`src/rtl/gb_bus_pkg.sv`:
```
// Shared core-bus definitions: register addresses and interrupt source indices
// used by the interrupt controller, timer, PPU and serial blocks.
package gb_bus_pkg;

  localparam logic [15:0] ADDR_IF = 16'hFF0F;
  localparam logic [15:0] ADDR_IE = 16'hFFFF;

  localparam int NUM_INT = 5;

  localparam int INT_VBLANK = 0;
  localparam int INT_STAT   = 1;
  localparam int INT_TIMER  = 2;
  localparam int INT_SERIAL = 3;
  localparam int INT_JOYPAD = 4;

  typedef enum logic [1:0] {
    SEL_NONE = 2'd0,
    SEL_IF   = 2'd1,
    SEL_IE   = 2'd2
  } reg_sel_e;

endpackage

```
`src/rtl/int_prio_onehot.sv`:
```
// Lowest-set-bit one-hot selector; bit 0 is highest priority.
module int_prio_onehot #(
  parameter int WIDTH = 5
) (
  input  logic [WIDTH-1:0] req,
  output logic [WIDTH-1:0] grant
);

  // Two's complement isolates the lowest set bit.
  assign grant = req & (~req + WIDTH'(1));

endmodule

```
`src/rtl/int_ctrl.sv`:
```
// Interrupt controller: edge-captures peripheral requests into IF, masks with
// IE, and retires the highest-priority presented bit on each CPU acknowledge.
module int_ctrl
  import gb_bus_pkg::*;
#(
  parameter int NUM_INT = 5
) (
  input  logic               core_clk,
  input  logic               reset,
  input  logic [15:0]        address_bus,
  input  logic [7:0]         data_bus_out,
  input  logic               mem_we,
  output logic [7:0]         rd_data,
  output logic               rd_sel,
  input  logic [NUM_INT-1:0] irq_req,
  output logic [NUM_INT-1:0] interrupts,
  input  logic               clear_interrupt,
  output logic               int_pending
);

  logic [NUM_INT-1:0] if_q;
  logic [NUM_INT-1:0] if_next;
  logic [7:0]         ie_q;
  logic [NUM_INT-1:0] req_prev;
  logic [NUM_INT-1:0] rise;
  logic [NUM_INT-1:0] ack_grant;
  logic [NUM_INT-1:0] ack_mask;
  logic [7:0]         if_read;
  reg_sel_e           sel;
  logic               we_if;
  logic               we_ie;

  assign rise  = irq_req & ~req_prev;
  assign we_if = mem_we && (address_bus == ADDR_IF);
  assign we_ie = mem_we && (address_bus == ADDR_IE);

  // Acknowledge targets what the CPU actually saw, so masked bits are never retired.
  int_prio_onehot #(
    .WIDTH(NUM_INT)
  ) u_prio (
    .req  (interrupts),
    .grant(ack_grant)
  );

  assign ack_mask = clear_interrupt ? ack_grant : '0;

  // A fresh edge is OR'd last so it beats both an acknowledge and a write of 0.
  always_comb begin
    if_next = if_q & ~ack_mask;
    if (we_if) begin
      if_next = data_bus_out[NUM_INT-1:0];
    end
    if_next = if_next | rise;
  end

  always_ff @(posedge core_clk) begin
    if (reset) begin
      if_q        <= '0;
      ie_q        <= '0;
      req_prev    <= '0;
      interrupts  <= '0;
      int_pending <= 1'b0;
    end else begin
      req_prev    <= irq_req;
      if_q        <= if_next;
      if (we_ie) begin
        ie_q <= data_bus_out;
      end
      interrupts  <= if_q & ie_q[NUM_INT-1:0];
      int_pending <= |(if_q & ie_q[NUM_INT-1:0]);
    end
  end

  // Unimplemented IF bits read back as 1.
  genvar gi;
  generate
    for (gi = 0; gi < 8; gi++) begin : g_if_read
      if (gi < NUM_INT) begin : g_live
        assign if_read[gi] = if_q[gi];
      end else begin : g_const
        assign if_read[gi] = 1'b1;
      end
    end
  endgenerate

  always_comb begin
    sel = SEL_NONE;
    if (address_bus == ADDR_IF) begin
      sel = SEL_IF;
    end else if (address_bus == ADDR_IE) begin
      sel = SEL_IE;
    end
  end

  always_comb begin
    rd_data = 8'h00;
    case (sel)
      SEL_IF:  rd_data = if_read;
      SEL_IE:  rd_data = ie_q;
      default: rd_data = 8'h00;
    endcase
  end

  assign rd_sel = (sel != SEL_NONE);

endmodule

```
`config.mk`:
```
export PLATFORM = asap7
export DESIGN_NAME = int_ctrl
export DESIGN_NICKNAME = d
export VERILOG_FILES = /design/src/rtl/gb_bus_pkg.sv /design/src/rtl/int_prio_onehot.sv /design/src/rtl/int_ctrl.sv
export SDC_FILE = /design/constraint.sdc
export NUM_CORES = 1
export LEC_CHECK = 0
export BUFFER_PORTS_ARGS = -buffer_cell BUFx2_ASAP7_75t_R
export CELL_PAD_IN_SITES_DETAIL_PLACEMENT = 1
export CELL_PAD_IN_SITES_GLOBAL_PLACEMENT = 1
export CORE_UTILIZATION = 38
export CORNER = TC
export DETAILED_ROUTE_END_ITERATION = 12
export PLACE_DENSITY = 0.82
export SYNTH_ARGS = -nofsm -noshare
export SYNTH_HDL_FRONTEND = slang
export SYNTH_SLANG_ARGS = --single-unit
```
`constraint.sdc`:
```
# times in ps, capacitances in fF
create_clock -name core_clk -period 260 [get_ports core_clk]
set_clock_uncertainty 5 [all_clocks]
set_input_delay 39 -clock core_clk [delete_from_list [all_inputs] [get_ports core_clk]]
set_output_delay 39 -clock core_clk [all_outputs]
set_load 5 [all_outputs]
```
==> out/results.tsv, run 1 <==
metric	value	unit
Slew HR	65.3	%
Worst EP arrival	214	ps
final-layout fill cell count	326	
critical path capture point type	output pin	
ant diodes	0	
LEAKAGE	22.0	nW
max-slew violations	0	
Hold Path Sink	req_prev[4]	
Mapped Area	17.3	um2
cell taking the most area after synthesis	DFFHQNx1	
register area share after synthesis	40.5	%
Num CTS Buffers	3	
Placed Instances	228	
FF-to-FF path depth	4	
minimum clock period	258	ps
latest clock arrival within the worst-skew pair	49	ps
share of the synthesized area in the top cell type	40.5	%
CP max FO	9	
vias in the first global route	1494	
Final #Nets	223	
DRT antenna net count	0	
RR Startpoint	interrupts[0]	
CP Class	input pin to output pin	
reg2reg setup slack	69	ps
final setup fails	0	
Hold Crit Depth	2	
Synth Net Count	163	
Hold WS	2.58	ps
# rows	24	
Slew @ Worst Pin	111	ps
Synth Flop Type	DFFHQNx1	
Finished Layout Cells	236	
Clk pin slew, worst setup/hold paths	39	ps
share of layout cells above drive strength 1	53.2	%
Root Buffer	BUFx2	
Final Hold Viols	0	
top-count cell post-synth	DFFHQNx1	
H-Tree Depth	1	
routed vias/inst	5.85	
highest achievable clock rate	3880	MHz
CP dominant cell by count	OR3x1	
largest cells by area after synthesis	DFFHQNx1 (41%), INVx1 (5.6%), OA211x2 (5.4%)	
CTS tree	done	
area grow syn2layout	35.2	%
ys async rst share	0	%
Final Util	53.8	%
die height	8.74	um
cells after synthesis	130	
Yosys Warn Count	1	
final wirelength	412	um
Synth top cells by count	DFFHQNx1 (24), INVx1 (22), OR2x2 (10), OR3x1 (10), OA211x2 (8)	
router iterations before antenna repair	3	
largest net degree at the start of global routing	19	
CTS sink count	24	
GRT overflow	0	
core area	43.4	um2
CTS Buffer Depth	2	
# Max-Cap Violations	0	
Crit-path slowest cell	OR3x1	
nature of the critical path startpoint	input pin	
Req. time, crit path	216	ps
die footprint	76.4	um2
Worst R2R End	if_q[4]	
# Post-CTS Setup Buffers	0	
first-pass GRT wire length	658	um
port bufs	47	
Avg Cell Area, Syn	0.133	um2
Initial Util	39.8	%
setup tns final	0	ps
DRT iter0 DRCs	19	
Peak VDD IR	1860	uV
DP HPWL	342	um
Tot GR Track Use	6.80	%
Final period util	99.1	%
RSZ-0062 raised after global routing	yes	
Pwr Total	0.183	mW
Critical Path Max Stage Delay	34	ps
Via Count	1381	
Synth cell types	27	
status	completed	
flops & latches, synth	24	
Die Width	8.74	um
Final GP Congestion	0.513	
hold path startpoint	irq_req[4]	
total I/O pin count	48	
PwrDens	7860	nW/um2
min-delay worst type	input pin to flop	
DRC	0	
WL/cell	1.75	um
CP cell instances	BUFx12f > OR2x2 > OR3x1 > OR3x1 > BUFx6f > NAND2x1 > BUFx3	
[where the power goes]
group          switching [mW]  internal (mW)  leakage (nW)
Clock                  0.0311         0.0121         0.205
Combinational          0.0102         0.0165          16.4
Sequential            0.00288          0.111          5.34
[area by class of cell]
| type | count | area, um2 | share of cell area, % |
|---|---|---|---|
| repair buffers | 59 | 4.90 | 21.0 |
| clock buffers | 3 | 0.219 | 0.937 |
| multi-input cells | 80 | 8.86 | 38.0 |
| inverters | 22 | 0.962 | 4.12 |
| flip-flops and latches | 24 | 7.00 | 30.0 |
| well taps | 48 | 1.40 | 6.00 |
[worst max-delay path by stage]
stage	startpoint	end	slack, ps	depth (start not counted)
6_report	address_bus[6]	rd_sel	2	7
4_1_cts	address_bus[6]	rd_sel	0.3	7
3_3_place_gp	address_bus[6]	rd_data[0]	-2	7
5_1_grt	address_bus[6]	rd_sel	-2	7
2_1_floorplan	address_bus[6]	rd_sel	26	5
3_5_place_dp	address_bus[6]	rd_sel	-6	7
[registers in the layout, indices dropped and copies added (netlist names)]
| register | count |
|---|---|
| interrupts | 5 |
| req_prev | 5 |
| if_q | 5 |
| ie_q | 8 |
| int_pending | 1 |
[timing repair]
item | in CTS | in global routing
hold buffers | 3 | 2
endpoints found under the hold margin | 3 | 2
pin swaps | 0 | 1
setup endpoints to repair | 6 | 8
resized for setup | 8 | 7
[cells by family (layout without fill, tap and decap cells)]
family / after synthesis / in the layout / share of synthesized area (%)
compound gates: 35 / 35 / 24.7
simple gates: 45 / 45 / 26.7
flops: 24 / 24 / 40.5
buf+inv: 26 / 84 / 8.11
[critical path: cells and delay by family]
kind	cells	cell delay, ps
simple gates	4	106
buf+inv	3	65
[routing by layer]
layer	GRT usage [%]	vias up	wire [um]
M1	-	576	-
M2	12.9	707	148
M3	14.2	75	202
M4	2.90	23	38
M5	3.14	0	22
M6	0	0	0
M7	0	-	0
[layout by cell type (no fill, tap or decap), drive strengths merged, types with 3 or more instances in the layout]
master / Yosys / layout
AND4: 6 / 6
NAND2: 4 / 4
OAI21: 3 / 3
DFFHQN: 24 / 24
OA211: 8 / 8
AO21: 5 / 5
INV: 22 / 22
BUF: 4 / 62
OR2: 10 / 10
AOI21: 5 / 5
AND2: 6 / 6
AND3: 5 / 5
OAI22: 5 / 5
OR3: 10 / 10
[per-stage QoR]
stage / setup WS, ps / area (um2)
after floorplan: 26.4 / 17.3
after global placement: -1.60 / 22.4
after detailed placement: -5.58 / 22.4
after CTS: 0.257 / 22.9
after global routing: -1.92 / 23.3
final: 2.31 / 23.3
Note: power is estimated with default switching activity, not from simulation.
==> run 2, diff against run 1 <==
clock period = 290 ps   (was 260 ps; I/O delays follow)
==> out/results.tsv, run 2 (synthesized netlist as in run 1, its figures left out) <==
metric	value	unit
most frequent cells in the layout	BUFx2 (50), DFFHQNx1 (24), INVx1 (22)	
Placed Instances	223	
Peak VDD IR	1710	uV
largest net degree at the start of global routing	19	
latest clock arrival within the worst-skew pair	49	ps
Root Buffer	BUFx2	
highest achievable clock rate	3650	MHz
CTS sink count	24	
H-Tree Depth	1	
setup tns final	0	ps
CP max FO	9	
top routing layer in use	M5	
WL/cell	1.73	um
CTS tree	done	
GRT overflow	0	
critical path capture point type	output pin	
Slew HR	64.9	%
status	completed	
Tot GR Track Use	6.61	%
M3 WL	186	um
Slew @ Worst Pin	112	ps
max-slew violations	0	
Via Count	1347	
# rows	24	
LEAKAGE	19.6	nW
die footprint	76.4	um2
CTS Buffer Depth	2	
area grow syn2layout	28.0	%
Pwr Total	0.161	mW
Req. time, crit path	242	ps
first-pass GRT wire length	645	um
DP HPWL	326	um
nature of the critical path startpoint	input pin	
DRT antenna net count	0	
Post-Place Worst Slack	16.0	ps
router iterations before antenna repair	3	
CTS hold repair buffers	0	
Storage cell area	7.00	um2
total I/O pin count	48	
max FFs per register	8	
DRC	0	
Clk pin slew, worst setup/hold paths	38	ps
wire length on M2	146	um
Most flops, register	ie_q	
final wirelength	392	um
Worst EP arrival	225	ps
Num CTS Buffers	3	
Final #Nets	213	
Final Hold Viols	0	
final-layout fill cell count	314	
Die Width	8.74	um
vias in the first global route	1430	
CP Class	input pin to output pin	
min-delay worst type	input pin to flop	
PwrDens	7300	nW/um2
minimum clock period	274	ps
M4 routed WL	34	um
port bufs	47	
# Max-Cap Violations	0	
Post-CTS Resized	0	
DRT iter0 DRCs	27	
Final period util	94.4	%
ant diodes	0	
core area	43.4	um2
die height	8.74	um
Final Util	50.9	%
area of the multi-input gates	8.86	um2
RSZ-0062 raised after global routing	no	
# Post-CTS Setup Buffers	0	
Finished Layout Cells	226	
Initial Util	39.8	%
Worst Setup Slack, final	16.2	ps
Final GP Congestion	0.513	
share of layout cells above drive strength 1	50.6	%
final setup fails	0	
commonest non-fill, non-tap cell in the layout	BUFx2	
routed vias/inst	5.96	
[run 2: worst max-delay path, cell delays in order]
cell and delay (ps):
BUFx2 16, OR2x2 25, OR3x1 32, OR3x1 33, BUFx6f 26, OAI22x1 15, BUFx2 32
[run 2: worst paths after layout]
| check | start | endpoint | slack, ps | cells after the start |
|---|---|---|---|---|
| max | address_bus[6] | rd_data[0] | 16 | 7 |
| min | reset | int_pending | 3 | 2 |
| min reg2reg | if_q[0] | interrupts[0] | 65 | 2 |
| max reg2reg | interrupts[0] | if_q[4] | 98 | 4 |
[run 2: where the power goes]
part	total, mW	internal [mW]	switching (mW)
clock network	0.0387	0.0109	0.0278
registers	0.102	0.0992	0.00253
logic	0.0209	0.0122	0.00868
[run 2: layout make-up]
class,count,area share [%]
Clock buffer,3,0.989
Inverter,22,4.35
Multi-Input combinational cell,80,40.1
Sequential cell,24,31.7
Tap cell,48,6.33
Timing Repair Buffer,49,16.6
[run 2: per-stage QoR]
stage / instance area [um2] / hold WS (ps)
after CTS: 22.1 / 3.78
after floorplan: 17.3 / 33.2
after detailed placement: 21.9 / 62.6
final: 22.1 / 3.35
after global routing: 22.1 / 1.72
after global placement: 21.9 / 61.6
[run 2: metal layers]
metal	global-route usage [%]	vias to the layer above
M7	0	-
M6	0	0
M5	3.42	0
M4	2.41	23
M3	12.8	71
M2	13.7	697
M1	-	556
==> run 3, diff against run 2 <==
ABC_AREA = 1   (was not set)
CORE_UTILIZATION = 40   (was 38)
PLACE_DENSITY = 0.83   (was 0.82)
==> out/results.tsv, run 3 <==
metric	value	unit
max FFs per register	8	
largest cells by area after synthesis	DFFHQNx1 (35%), AOI21x1 (12%), NAND3x1 (6.5%)	
final-layout fill cell count	339	
Pwr Total	0.168	mW
M3 WL	198	um
router iterations before antenna repair	2	
Synth cell types	24	
Finished Cell Area	24.4	um2
Post-CTS Resized	0	
Final period util	95.1	%
port bufs	47	
Power Internal	0.123	mW
die footprint	81.4	um2
highest achievable clock rate	3630	MHz
CP Class	input pin to output pin	
Final #Nets	230	
WL/cell	1.58	um
Synth Net Count	181	
Final GP Congestion	0.504	
# rows	25	
CP max FO	16	
M4 routed WL	40	um
core area	47.0	um2
top-count cell post-synth	DFFHQNx1	
LEAKAGE	20.2	nW
Clk network pwr share	23.4	%
Avg Cell Area, Syn	0.133	um2
register area share after synthesis	35.5	%
cells after synthesis	148	
Root Buffer	BUFx2	
share of layout cells above drive strength 1	42.6	%
minimum clock period	276	ps
PwrDens	6910	nW/um2
Worst R2R End	if_q[3]	
Slew HR	71.6	%
setup tns final	0	ps
reg2reg setup slack	127	ps
min-delay worst type	input pin to flop	
Num CTS Buffers	3	
Peak VDD IR	1560	uV
Synth top cells by count	DFFHQNx1 (24), AOI21x1 (21), INVx1 (19), AND2x2 (12), AO21x1 (12)	
commonest non-fill, non-tap cell in the layout	BUFx2	
first-pass GRT wire length	643	um
sequential power share	60.0	%
Clk pin slew, worst setup/hold paths	39	ps
H-Tree Depth	1	
# Max-Cap Violations	0	
Yosys Warn Count	1	
Mapped Area	19.7	um2
RSZ-0062 raised after global routing	no	
Final Hold Viols	0	
final setup fails	0	
# Post-CTS Setup Buffers	0	
ant diodes	0	
CTS Buffer Depth	2	
Sw Share	27.2	%
GRT overflow	0	
final wirelength	388	um
routed vias/inst	5.64	
flops & latches, synth	24	
CTS sink count	24	
nature of the critical path startpoint	input pin	
total I/O pin count	48	
max-slew violations	0	
combinational power share	16.7	%
Hold Path Sink	req_prev[0]	
hold path startpoint	irq_req[0]	
DRC	0	
ys async rst share	0	%
die height	9.02	um
Via Count	1382	
DP Area	24.1	um2
DRT iter0 DRCs	31	
Hold Crit Depth	2	
wire length on M2	126	um
DP HPWL	343	um
CTS hold repair buffers	0	
area grow syn2layout	23.5	%
Worst EP arrival	227	ps
RR Startpoint	interrupts[0]	
most frequent cells in the layout	BUFx2 (50), DFFHQNx1 (24), AOI21x1 (21)	
FF-to-FF path depth	4	
CTS tree	done	
Tot GR Track Use	6.39	%
Req. time, crit path	242	ps
cell taking the most area after synthesis	DFFHQNx1	
status	completed	
Synth Flop Type	DFFHQNx1	
Initial Util	42.0	%
critical path capture point type	output pin	
Slew @ Worst Pin	90.7	ps
Most flops, register	ie_q	
Die Width	9.02	um
Switch Pwr	0.0457	mW
latest clock arrival within the worst-skew pair	49	ps
largest net degree at the start of global routing	18	
share of the synthesized area in the top cell type	35.5	%
vias in the first global route	1494	
DRT antenna net count	0	
-- run 3: cell count changes after synthesis, sizes merged, moves of 6 or more --
cell   change
AND2       +6
AO21       +7
AOI21     +16
NAND2      +8
NAND3      +6
NOR2      +13
OA211      -8
OR2       -10
OR3       -10
-- run 3: cell families (layout without fill, tap and decap cells) --
logic type,count (synthesis),after routing,synth area share [%]
buffers and inverters,26,73,8.20
and+or+nand+nor,52,52,30.1
DFF,24,24,35.5
AOI/OAI and AO/OA,46,46,26.2
-- run 3: area by class of cell --
cell class / instances / area, um2 / area share (%)
flip-flops and latches: 24 / 7.00 / 28.7
well taps: 50 / 1.46 / 5.98
multi-input cells: 98 / 11.1 / 45.6
clock buffers: 3 / 0.219 / 0.898
inverters: 20 / 0.889 / 3.65
repair buffers: 50 / 3.69 / 15.1
-- run 3: stage by stage --
step | hold slack, ps | setup slack, ps | instances | utilization (%)
2_1_floorplan | 45.6 | 58.2 | 148 | -
3_3_place_gp | 60.5 | 16.7 | 242 | 51.3
3_5_place_dp | 61.4 | 14.0 | 242 | 51.3
4_1_cts | 2.78 | 14.0 | 245 | 51.8
5_1_grt | 0.526 | 5.90 | 245 | 51.8
6_report | 3.15 | 14.2 | 245 | 51.8
-- run 3: critical path: stages --
cell and delay (ps):
BUFx2 18, NAND2x2 14, NOR2x2 13, NAND2x2 23
NOR2x2 40, INVx1 29, OAI22x1 15, BUFx2 30
-- run 3: worst max-delay path by stage --
| stage | startpoint | to | slack [ps] | cells after the start |
|---|---|---|---|---|
| final | address_bus[15] | rd_data[0] | 14 | 8 |
| after global routing | address_bus[15] | rd_data[0] | 6 | 8 |
| after detailed placement | address_bus[15] | rd_data[0] | 14 | 8 |
| after floorplan | address_bus[3] | rd_data[5] | 58 | 6 |
| after global placement | address_bus[15] | rd_data[0] | 17 | 8 |
| after CTS | address_bus[15] | rd_data[0] | 14 | 8 |
-- run 3: metal layers --
layer,track usage (%),part of all wire [%]
M4,3.23,10
M6,0,0
M3,13.6,51
M7,0,0
M2,11.2,32
M5,3.16,5.9
-- run 3: power by group through the flow --
stage	logic, mW	clock network (mW)	registers (mW)
after detailed placement	0.0283	0	0.105
after global placement	0.0277	0	0.105
after CTS	0.0283	0.0396	0.101
after floorplan	0.0171	0	0.105
after global routing	0.0294	0.0426	0.101
final	0.0281	0.0393	0.101
